==> config.mk <==
export PLATFORM = ihp-sg13g2
export DESIGN_NAME = pc_run_controller
export DESIGN_NICKNAME = d
export VERILOG_FILES = /design/src/rtl/pc_run_controller.sv
export SDC_FILE = /design/constraint.sdc
export NUM_CORES = 1
export LEC_CHECK = 0
export BUFFER_PORTS_ARGS = -buffer_cell sg13g2_buf_4
export CAP_MARGIN = 20
export CORE_MARGIN = 20
export CORE_UTILIZATION = 47
export CTS_BUF_LIST = sg13g2_buf_16
export DETAILED_ROUTE_END_ITERATION = 10
export GPL_TIMING_DRIVEN = 0
export PLACE_DENSITY = 0.73
export SLEW_MARGIN = 20
export SYNTH_ARGS = -nofsm -noshare
export SYNTH_HDL_FRONTEND = slang
export SYNTH_SLANG_ARGS = --single-unit
==> constraint.sdc <==
create_clock -name clk -period 0.95 [get_ports clk]
set_input_delay 0.095 -clock clk [delete_from_list [all_inputs] [get_ports clk]]
set_output_delay 0.095 -clock clk [all_outputs]
set_load 0.02 [all_outputs]
==> src/rtl/pc_run_controller.sv <==
// -----------------------------------------------------------------------------
// pc_run_controller
//
// Run/step/halt sequencer for the single-cycle core's program counter. Each
// cycle it decides whether the PC may load its next address, based on the
// operator controls (run, stop, single-step button), the decoded HALT
// instruction and, optionally, an address breakpoint. It also keeps a
// saturating count of executed instructions for the board display.
//
// Optional feature macro: PC_RUN_CTRL_BREAKPOINT_EN
//   Defined   -> bp_addr / bp_valid ports exist and RUN stops (to IDLE) when
//                the PC reaches an armed breakpoint address.
//   Undefined -> no breakpoint ports; RUN leaves only on halt or stop.
//
// Parameters:
//   CNT_W   width of the executed-instruction counter
//   ADDR_W  instruction address width (must match the PC)
//
// Ports:
//   clk             system clock, rising edge
//   reset_n         asynchronous active-low reset
//   run_req         level, start free-running execution from IDLE
//   stop_req        level, stop free-running execution
//   step_btn        raw asynchronous push-button, one instruction per press
//   halt_inst       decode: instruction at curr_inst_addr is HALT
//   curr_inst_addr  current PC value
//   bp_addr         breakpoint address            (macro only)
//   bp_valid        breakpoint enable             (macro only)
//   pc_enable       PC advances this cycle (combinational)
//   pc_halt         always ~pc_enable
//   state           IDLE=00, RUN=01, STEP=10, HALTED=11
//   inst_count      saturating count of cycles with pc_enable=1
// -----------------------------------------------------------------------------
module pc_run_controller #(
    parameter int unsigned CNT_W  = 16,
    parameter int unsigned ADDR_W = 5
) (
    input  logic              clk,
    input  logic              reset_n,
    input  logic              run_req,
    input  logic              stop_req,
    input  logic              step_btn,
    input  logic              halt_inst,
    input  logic [ADDR_W-1:0] curr_inst_addr,
`ifdef PC_RUN_CTRL_BREAKPOINT_EN
    input  logic [ADDR_W-1:0] bp_addr,
    input  logic              bp_valid,
`endif
    output logic              pc_enable,
    output logic              pc_halt,
    output logic [1:0]        state,
    output logic [CNT_W-1:0]  inst_count
);

    typedef enum logic [1:0] {
        S_IDLE   = 2'b00,
        S_RUN    = 2'b01,
        S_STEP   = 2'b10,
        S_HALTED = 2'b11
    } state_t;

    localparam logic [CNT_W-1:0] CNT_MAX = '1;

    state_t cur_state;
    state_t nxt_state;
    logic   advance;
    logic   bp_hit;

    // Step button synchronizer and rising-edge detector.
    logic step_sync1;
    logic step_sync2;
    logic step_prev;
    logic step_pulse;

    always_ff @(posedge clk or negedge reset_n) begin
        if (!reset_n) begin
            step_sync1 <= 1'b0;
            step_sync2 <= 1'b0;
            step_prev  <= 1'b0;
        end else begin
            step_sync1 <= step_btn;
            step_sync2 <= step_sync1;
            step_prev  <= step_sync2;
        end
    end

    assign step_pulse = step_sync2 & ~step_prev;

`ifdef PC_RUN_CTRL_BREAKPOINT_EN
    // Breakpoint is disarmed after it stops RUN so that resuming executes the
    // instruction at the breakpoint address before it can fire again.
    logic bp_armed;
    logic bp_leave;

    assign bp_hit   = bp_valid && bp_armed && (curr_inst_addr == bp_addr);
    assign bp_leave = (cur_state == S_RUN) && !halt_inst && !stop_req && bp_hit;

    always_ff @(posedge clk or negedge reset_n) begin
        if (!reset_n) begin
            bp_armed <= 1'b1;
        end else if (advance) begin
            bp_armed <= 1'b1;
        end else if (bp_leave) begin
            bp_armed <= 1'b0;
        end
    end
`else
    logic unused_addr;

    assign bp_hit      = 1'b0;
    assign unused_addr = ^curr_inst_addr;
`endif

    // Next-state and advance decision (advance is Mealy so stop/halt act
    // within the same cycle).
    always_comb begin
        nxt_state = cur_state;
        advance   = 1'b0;
        unique case (cur_state)
            S_IDLE: begin
                if (step_pulse) begin
                    nxt_state = S_STEP;
                end else if (run_req) begin
                    nxt_state = S_RUN;
                end
            end
            S_RUN: begin
                advance = !halt_inst && !stop_req && !bp_hit;
                if (halt_inst) begin
                    nxt_state = S_HALTED;
                end else if (stop_req || bp_hit) begin
                    nxt_state = S_IDLE;
                end
            end
            S_STEP: begin
                advance = !halt_inst;
                if (halt_inst) begin
                    nxt_state = S_HALTED;
                end else begin
                    nxt_state = S_IDLE;
                end
            end
            S_HALTED: begin
                nxt_state = S_HALTED;
            end
            default: begin
                nxt_state = S_IDLE;
            end
        endcase
    end

    // State register.
    always_ff @(posedge clk or negedge reset_n) begin
        if (!reset_n) begin
            cur_state <= S_IDLE;
        end else begin
            cur_state <= nxt_state;
        end
    end

    // Saturating executed-instruction counter, updated with the PC.
    always_ff @(posedge clk or negedge reset_n) begin
        if (!reset_n) begin
            inst_count <= '0;
        end else if (advance && (inst_count != CNT_MAX)) begin
            inst_count <= inst_count + CNT_W'(1);
        end
    end

    assign pc_enable = advance;
    assign pc_halt   = ~advance;
    assign state     = 2'(cur_state);

endmodule

==> results.yml, run 1 <==
worst_setup_path:
  startpoint: "inst_count[0]$_DFFE_PN0P_"
  cp_max_fo: 6
  path_class: "register to register"
  crit_end: "inst_count[14]$_DFFE_PN0P_"
  reg2reg_to: "inst_count[14]$_DFFE_PN0P_"
  r2r_cells: 5
  end_kind: "register"
  required_ns: 0.96
  r2r_start: "inst_count[0]$_DFFE_PN0P_"
  arrival_ns: 1.07
  cp-start-kind: "register"
  regToRegSetupSlack_ns: -0.11
clock_network:
  clkSinkCount: 21
  ctsHoldBuffers: 0
  clkSlewWorstSetupHoldPaths_ns: 0.02
  clk_latency_ns: 0.13
  htreeDepth: 2
  clockRootBuffer: "buf_16"
  cts_tree: "done"
  cts_buffers: 5
  cts_buffer_depth: 2
yosys:
  seq_area_frac_synth: 0.537
  ys.flop_type: "dfrbpq_1"
  yosys_warnings: 1
  netlist_instances: 102
  syn_nets: 113
  syn_avg_cell_area_um2: 18.8
  syn_area_um2: 1910
  ys_top_cells_by_area: "dfrbpq_1, mux2_1, nor4_2"
  yosys_register_bits: 21
  synthDistinctLibCells: 28
  yosysTopAreaCell: "dfrbpq_1"
  netlist.area_leader.share: 0.537
cells_and_area:
  regArea_um2: 1050
  drive_gt1_frac: 0.409
  nets: 181
  final_cell_mix: "buf_1, buf_4, inv_1"
  multi_input_area_um2: 875
  final_common_cell: "buf_1"
  postLayoutCellArea_um2: 2930
  syn2layout_area_growth_pct: 53.3
  fillers: 136
  antenna_cells: 0
pwr:
  peakVddDrop_mv: 8.00
  leakage_nw: 87.2
  p_per_area_nw_per_um2: 1070
timing:
  post-route-min-period_ns: 1.06
  relSlewSlack: 0.909
  finalMaxSlewViolations: 0
  fin_crit_sh: 1.11
  fanout_violations: 0
  whs_ns: 0.0512
  setup_viol: 18
  rsz0062_at_grt: "true"
  hold_viol: 0
  final.setup_skew_ns: 0.00109
  setup_ws_ns: -0.108
  fmax_mhz: 945
  tightest_slew_ns: 0.228
global_routing:
  grt_max_degree: 9
  grt_pass1_vias: 910
  grt_remaining_overflow: 0
  grt_use_total: 0.0516
  antenna_found_initial: 0
  grt_first_pass_wirelength_mm: 5.88
die:
  rows: 16
  io_pins: 31
  initial_core_util: 0.500
  die_h_um: 104
  core_area_um2: 3830
  fp.dieW_um: 104
  fp.dieArea_um2: 10800
  n_tap_cell: 0
min_path:
  hold_class: "input port to register"
detailed_routing:
  detail_route.wl_per_cell_um: 23.4
  antenna_left: 0
  num_vias: 955
  post-route-drc-count: 0
  drt-vias-per-instance: 5.58
  routed_wl_mm: 4.00
  dr.pass1.iters: 4
  drtIter0Drc: 54
place:
  io_buffers: 25
  place_area_um2: 2350
  gp_congestion: 0.502
  dp_hpwl_mm: 2.60
run_status:
  violations: "negative setup slack"
  status: "finished, violations left"
run:
  max-cap-violations: 0
-- area by class of cell --
class	count	area share
buffer	2	0.00989
clock inverter	3	0.00557
inverter	10	0.0186
multi-input combinational	69	0.298
clock buffer	5	0.0773
sequential	21	0.358
timing repair buffer	61	0.233
-- where the power goes --
part	internal, mW	total, mW	switching [mW]
Sequential	1.34	1.39	0.0525
Combinational	0.362	0.682	0.320
Clock	0.775	1.06	0.280
Total	2.47	3.13	0.653
-- worst max-delay path: stages, from the launching register on --
cell	delay (ns)
dfrbpq_2	0.18
and3_2	0.15
nand4_1	0.11
buf_4	0.13
nor4_2	0.18
mux2_1	0.19
-- cell usage after synthesis (3+ instances only) --
| library cell | n |
|---|---|
| a21oi_1 | 7 |
| and4_1 | 3 |
| dfrbpq_1 | 21 |
| inv_1 | 10 |
| mux2_1 | 6 |
| nand2_1 | 8 |
| nor2_1 | 3 |
| nor4_2 | 4 |
| o21ai_1 | 9 |
| xor2_1 | 3 |
-- repair_timing --
action	4_1_cts	5_1_grt
pin swaps	15	14
endpoints found under the setup margin	18	18
setup buffers	26	6
hold endpoints to repair	0	0
gates resized for setup	8	10
-- flip-flops by register name (all words and copies together), names as in the netlist --
register	count
step_prev	1
step_sync2	1
state	2
inst_count	16
step_sync1	1
-- cells by family after synthesis --
| group | after synthesis | synth area share |
|---|---|---|
| AND/OR/NAND/NOR | 39 | 0.229 |
| flip-flops | 21 | 0.537 |
| XOR/XNOR | 5 | 0.0379 |
| buffers and inverters | 12 | 0.0436 |
| AO/OA/AOI/OAI | 19 | 0.0948 |
| multiplexers | 6 | 0.0569 |
-- how the worst min path moves through the flow --
stage,startpoint,endpoint,slack (ns),cells past startpoint
2_1_floorplan,step_btn,step_sync1$_DFF_PN0_,0.13,0
3_3_place_gp,step_sync1$_DFF_PN0_,step_sync2$_DFF_PN0_,0.18,0
3_5_place_dp,step_btn,step_sync1$_DFF_PN0_,0.19,1
4_1_cts,step_btn,step_sync1$_DFF_PN0_,0.05,1
5_1_grt,step_btn,step_sync1$_DFF_PN0_,0.04,1
6_report,step_btn,step_sync1$_DFF_PN0_,0.05,1
-- per-layer routing --
layer   part of all wire  up-vias  wire length, um  global-route usage
Metal2              0.55      428             2200               0.136
Metal1                 -      513                -                   -
Metal4             0.018        0               70                   0
Metal3              0.43       14             1720              0.0784
Metal5                 0        -                0                   0
-- stage by stage --
| stage | utilization | instances | total power, mW | TNS, ns | setup WS (ns) |
|---|---|---|---|---|---|
| after global placement | 0.605 | 127 | 1.87 | -1.35 | -0.136 |
| after CTS | 0.737 | 165 | 3.06 | -0.720 | -0.0857 |
| after detailed placement | 0.612 | 131 | 1.89 | -2.64 | -0.289 |
| final | 0.766 | 171 | 3.13 | -1.01 | -0.108 |
| after floorplan | - | 102 | 1.66 | -0.764 | -0.0878 |
| after global routing | 0.766 | 171 | 3.23 | -2.15 | -0.170 |
Power figures use the tool's default switching activity.
==> run 2: changes to the inputs <==
--- a/config.mk
+++ b/config.mk
@@ -17,3 +17,4 @@
 export SYNTH_ARGS = -nofsm -noshare
 export SYNTH_HDL_FRONTEND = slang
 export SYNTH_SLANG_ARGS = --single-unit
+export TNS_END_PERCENT = 50
==> results.yml, run 2 (synthesis results as in run 1) <==
run_status:
  status: "finished, violations left"
  violations: "negative setup slack"
die:
  die_h_um: 104
  initial_core_util: 0.500
  io_pins: 31
  rows: 16
  core_area_um2: 3830
  n_tap_cell: 0
  fp.dieArea_um2: 10800
  fp.dieW_um: 104
pwr:
  peakVddDrop_mv: 8.55
  p_comb_frac: 0.224
  power.internal_mw: 2.50
  p_per_area_nw_per_um2: 1060
  p_switching_mw: 0.677
  switching_share: 0.213
  p_clk_frac: 0.333
  share_seq_of_total_power: 0.443
  p_total_mw: 3.17
  leakage_nw: 83.6
timing:
  finalMaxSlewViolations: 0
  hold_viol: 0
  rsz0062_at_grt: "true"
  final.setup_skew_ns: 0.00191
  fin_crit_sh: 1.17
  setup_viol: 18
  fanout_violations: 0
  tightest_slew_ns: 0.226
  post-route-min-period_ns: 1.11
  fmax_mhz: 901
  relSlewSlack: 0.910
  setup_ws_ns: -0.160
clock_network:
  cts_tree: "done"
  clkSinkCount: 21
  cts_buffers: 5
  clkSlewWorstSetupHoldPaths_ns: 0.02
  clockRootBuffer: "buf_16"
  htreeDepth: 2
  ctsHoldBuffers: 0
  cts_buffer_depth: 2
  clk_latency_ns: 0.13
worst_setup_path:
  regToRegSetupSlack_ns: -0.16
  arrival_ns: 1.12
  cp_max_fo: 7
  r2r_start: "inst_count[2]$_DFFE_PN0P_"
  r2r_cells: 6
  reg2reg_to: "inst_count[11]$_DFFE_PN0P_"
  end_kind: "register"
  cp-start-kind: "register"
  path_class: "register to register"
  required_ns: 0.96
detailed_routing:
  wl_metal2_mm: 2.36
  drt-vias-per-instance: 5.81
  routed_wl_mm: 4.32
  dr_wl_metal4_um: 371
  num_vias: 1035
  antenna_left: 0
  dr.pass1.iters: 4
  metal3_wirelength_mm: 1.59
  drtIter0Drc: 76
  post-route-drc-count: 0
  detail_route.wl_per_cell_um: 24.3
global_routing:
  antenna_found_initial: 0
  grt_max_degree: 9
  grt_use_total: 0.0548
  grt_first_pass_wirelength_mm: 6.11
  grt_pass1_vias: 935
  grt_remaining_overflow: 0
min_path:
  hp-start: "step_btn"
  hold_class: "input port to register"
  hold_depth: 1
  holdPathEnd: "step_sync1$_DFF_PN0_"
place:
  io_buffers: 25
  dp_hpwl_mm: 2.68
  gp_congestion: 0.492
  place_area_um2: 2330
cells_and_area:
  final_common_cell: "buf_1"
  postLayoutCellArea_um2: 2990
  largest_reg_flops: 16
  utilization: 0.780
  final_cell_mix: "buf_1, buf_4, dfrbpq_2"
  antenna_cells: 0
  nets: 188
  fillers: 140
  drive_gt1_frac: 0.399
  syn2layout_area_growth_pct: 56.1
  top_register: "inst_count"
run:
  max-cap-violations: 0
## run 2: power groups by stage
stage | registers, mW | logic (mW) | clock network [mW]
global placement | 1.42 | 0.444 | 0
finish | 1.40 | 0.711 | 1.06
floorplan | 1.47 | 0.192 | 0
CTS | 1.39 | 0.594 | 1.07
detailed placement | 1.43 | 0.463 | 0
global route | 1.41 | 0.765 | 1.10
## run 2: through the flow
| stage | setup WS [ns] | setup TNS (ns) | cells | hold slack (ns) |
|---|---|---|---|---|
| floorplan | -0.0879 | -0.881 | 102 | 0.127 |
| global placement | -0.135 | -1.37 | 127 | 0.185 |
| detailed placement | -0.327 | -2.76 | 131 | 0.186 |
| CTS | -0.114 | -0.926 | 160 | 0.0424 |
| global route | -0.204 | -2.72 | 178 | 0.0425 |
| finish | -0.160 | -1.86 | 178 | 0.0497 |
## run 2: worst max path at each step
stage | to | depth (start not counted) | start
finish | inst_count[11]$_DFFE_PN0P_ | 6 | inst_count[2]$_DFFE_PN0P_
global route | inst_count[11]$_DFFE_PN0P_ | 7 | state[1]$_DFFE_PN0P_
CTS | inst_count[12]$_DFFE_PN0P_ | 5 | inst_count[2]$_DFFE_PN0P_
detailed placement | inst_count[12]$_DFFE_PN0P_ | 6 | state[1]$_DFFE_PN0P_
global placement | inst_count[8]$_DFFE_PN0P_ | 5 | state[1]$_DFFE_PN0P_
floorplan | inst_count[10]$_DFFE_PN0P_ | 5 | inst_count[2]$_DFFE_PN0P_
## run 2: what timing repair did
action	in CTS	in global routing
pin swaps	19	18
setup endpoints to repair	18	18
setup buffers	21	21
gates resized for setup	12	10
## run 2: layer usage
layer / track usage / vias up / part of all wire
Metal3: 0.0709 / 60 / 0.37
Metal1: - / 525 / -
Metal4: 0.00638 / 0 / 0.086
Metal5: 0 / - / 0
Metal2: 0.154 / 450 / 0.55
## run 2: layout make-up
cell class | count | area [um^2] | area share
plain buffers | 2 | 29.0 | 0.00971
clock buffers | 5 | 227 | 0.0759
clock inverters | 3 | 16.3 | 0.00546
inverters | 10 | 54.4 | 0.0182
multi-input cells | 69 | 853 | 0.285
flip-flops and latches | 21 | 1060 | 0.353
repair buffers | 68 | 753 | 0.252
## run 2: critical path, stage by stage (launching register included)
cell and delay, ns:
dfrbpq_2 0.20, and3_2 0.15, nand4_1 0.13, buf_4 0.14
nor4_2 0.21, buf_1 0.12, a21oi_1 0.04
==> run 3: changes to the inputs <==
--- a/config.mk
+++ b/config.mk
@@ -5,14 +5,15 @@
 export SDC_FILE = /design/constraint.sdc
 export NUM_CORES = 1
 export LEC_CHECK = 0
+export ABC_AREA = 1
 export BUFFER_PORTS_ARGS = -buffer_cell sg13g2_buf_4
 export CAP_MARGIN = 20
 export CORE_MARGIN = 20
-export CORE_UTILIZATION = 47
+export CORE_UTILIZATION = 48
 export CTS_BUF_LIST = sg13g2_buf_16
 export DETAILED_ROUTE_END_ITERATION = 10
 export GPL_TIMING_DRIVEN = 0
-export PLACE_DENSITY = 0.73
+export PLACE_DENSITY = 0.74
 export SLEW_MARGIN = 20
 export SYNTH_ARGS = -nofsm -noshare
 export SYNTH_HDL_FRONTEND = slang
==> results.yml, run 3 <==
timing:
  finalMaxSlewViolations: 0
  relSlewSlack: 0.906
  setup_viol: 18
  fin_crit_sh: 1.55
  setup_ws_ns: -0.523
  final.setup_skew_ns: 0.00241
  tightest_slew_ns: 0.235
  fanout_violations: 0
  post-route-min-period_ns: 1.47
  rsz0062_at_grt: "true"
  hold_viol: 0
  fin_tns_setup_ns: -8.41
  fmax_mhz: 679
clock_network:
  clkSlewWorstSetupHoldPaths_ns: 0.02
  clk_latency_ns: 0.13
  cts_buffer_depth: 2
  clkSinkCount: 21
  cts_buffers: 5
  cts_tree: "done"
  htreeDepth: 2
  clockRootBuffer: "buf_16"
  ctsHoldBuffers: 0
worst_setup_path:
  crit_path_max_incr_delay_ns: 0.18
  arrival_ns: 1.49
  r2r_start: "inst_count[1]$_DFFE_PN0P_"
  required_ns: 0.97
  cpLargestDelayFamily: "simple AND/OR/NAND/NOR gates"
  crit_slowest_cell: "dfrbpq_2"
  crit_path_cell_trace: "nand2_2 > nor3_2 > nand3_1 > nor3_2 > nand3_1 > nor3_2 > nand3_1 > buf_4 > nand2_2 > buf_8 > buf_16 > nand2_2 > nand2_2"
  regToRegSetupSlack_ns: -0.52
  cp-start-kind: "register"
  reg2reg_to: "inst_count[3]$_DFFE_PN0P_"
  path_class: "register to register"
  r2r_cells: 13
  end_kind: "register"
  cp_max_fo: 8
  cpMostUsedCell: "nand2_2"
  crit_buf_inv: 3
yosys:
  syn_area_um2: 2020
  netlist_instances: 133
  yosysTopAreaCell: "dfrbpq_1"
  seq_area_frac_synth: 0.510
  synth_common_cells: "nand2_1, dfrbpq_1, nand3_1"
  syn_avg_cell_area_um2: 15.2
  ys.flop_type: "dfrbpq_1"
  yosys_warnings: 1
  yosys_register_bits: 21
  yosysMostFrequentCell: "nand2_1"
  syn_nets: 144
  ys_top_cells_by_area: "dfrbpq_1, nand2_1, nand3_1"
  synthDistinctLibCells: 23
  netlist.area_leader.share: 0.510
global_routing:
  grt_pass1_vias: 1069
  antenna_found_initial: 0
  grt_remaining_overflow: 0
  grt_use_total: 0.0585
  grt_first_pass_wirelength_mm: 6.90
  grt_max_degree: 9
cells_and_area:
  top_register: "inst_count"
  largest_reg_flops: 16
  final_cell_mix: "buf_4, buf_1, nand2_1"
  utilization: 0.766
  syn2layout_area_growth_pct: 47.8
  stdcell_count: 192
  final_common_cell: "buf_4"
  drive_gt1_frac: 0.349
  nets: 202
  antenna_cells: 0
min_path:
  hp-start: "step_btn"
  hold_depth: 1
  hold_class: "input port to register"
  holdPathEnd: "step_sync1$_DFF_PN0_"
detailed_routing:
  drtIter0Drc: 47
  antenna_left: 0
  detail_route.wl_per_cell_um: 23.2
  post-route-drc-count: 0
  drt-vias-per-instance: 5.80
  dr.pass1.iters: 4
  routed_wl_mm: 4.45
  num_vias: 1113
place:
  placed_cells: 165
  io_buffers: 25
  dp_slack_ns: -0.884
  dp_hpwl_mm: 2.97
  gp_congestion: 0.485
run_status:
  violations: "negative setup slack"
  status: "finished, violations left"
pwr:
  leakage_nw: 86.7
  peakVddDrop_mv: 17.0
  p_per_area_nw_per_um2: 1190
die:
  core_area_um2: 3890
  fp.dieArea_um2: 11000
  n_tap_cell: 0
  rows: 16
  die_h_um: 105
  io_pins: 31
  initial_core_util: 0.518
  fp.dieW_um: 105
run:
  max-cap-violations: 0
[run 3: cell count changes after synthesis, sizes merged, moves of 3 or more]
| cell | before | now |
|---|---|---|
| nand2 | 8 | 37 |
| and4 | 3 | 0 |
| and3 | 3 | 0 |
| xnor2 | 2 | 5 |
| mux2 | 6 | 0 |
| nand3 | 1 | 19 |
| nor3 | 2 | 6 |
| a21oi | 7 | 3 |
| nor4 | 6 | 1 |
| nor2 | 3 | 8 |
| inv | 10 | 16 |
| o21ai | 9 | 2 |
[run 3: worst register-to-register path, stage delays in order (launching register included)]
cell and delay, ns:
dfrbpq_2 0.18, nand2_2 0.06, nor3_2 0.12, nand3_1 0.14, nor3_2 0.13, nand3_1 0.14, nor3_2 0.11, nand3_1 0.09
buf_4 0.10, nand2_2 0.04, buf_8 0.08, buf_16 0.07, nand2_2 0.05, nand2_2 0.03
[run 3: cell type report]
type | count | area, um^2
clock inverter | 3 | 16.3
timing repair buffer | 51 | 631
fill | 151 | 911
multi-input combinational | 92 | 916
inverter | 16 | 92.5
sequential | 21 | 1040
buffer | 4 | 59.9
clock buffer | 5 | 227
[run 3: cell families (layout without fill, tap and decap cells)]
logic type | count (synthesis) | in the layout | share of synthesized area
AOI/OAI and AO/OA | 8 | 8 | 0.0414
xor gates and xnor gates | 8 | 8 | 0.0576
buffers and inverters | 20 | 79 | 0.0729
DFF | 21 | 21 | 0.510
and+or+nand+nor | 76 | 76 | 0.318
[run 3: stage by stage]
step | total power [mW] | cell area [um^2] | hold slack, ns
floorplan | 1.91 | 2020 | 0.127
global placement | 2.20 | 2390 | 0.184
detailed placement | 2.24 | 2440 | 0.187
CTS | 3.47 | 2910 | 0.0476
global route | 3.67 | 2980 | 0.0465
finish | 3.54 | 2980 | 0.0514
[run 3: worst max-delay path by stage]
stage / start / endpoint / slack [ns] / cells after the start
2_1_floorplan: inst_count[0]$_DFFE_PN0P_ / inst_count[9]$_DFFE_PN0P_ / -0.53 / 12
3_3_place_gp: inst_count[0]$_DFFE_PN0P_ / inst_count[3]$_DFFE_PN0P_ / -0.68 / 12
3_5_place_dp: inst_count[1]$_DFFE_PN0P_ / inst_count[3]$_DFFE_PN0P_ / -0.88 / 13
4_1_cts: inst_count[0]$_DFFE_PN0P_ / inst_count[10]$_DFFE_PN0P_ / -0.54 / 13
5_1_grt: inst_count[1]$_DFFE_PN0P_ / inst_count[3]$_DFFE_PN0P_ / -0.67 / 13
6_report: inst_count[1]$_DFFE_PN0P_ / inst_count[3]$_DFFE_PN0P_ / -0.52 / 13
[run 3: per-layer routing]
metal / GRT usage / vias to the layer above / wire, um
Metal5: 0 / - / 0
Metal4: 0.00362 / 0 / 212
Metal3: 0.0760 / 33 / 1700
Metal2: 0.168 / 517 / 2540
Metal1: - / 563 / -
[run 3: report_power, final]
part           switching [mW]  internal, mW
combinational           0.492         0.488
clock                   0.291         0.775
sequential             0.0874          1.41
total                   0.871          2.67
[run 3: what timing repair did]
item / CTS / global route
setup buffers: 16 / 5
gates resized for setup: 24 / 7
endpoints found under the setup margin: 18 / 18
endpoints found under the hold margin: 0 / 0
pin swaps: 12 / 12
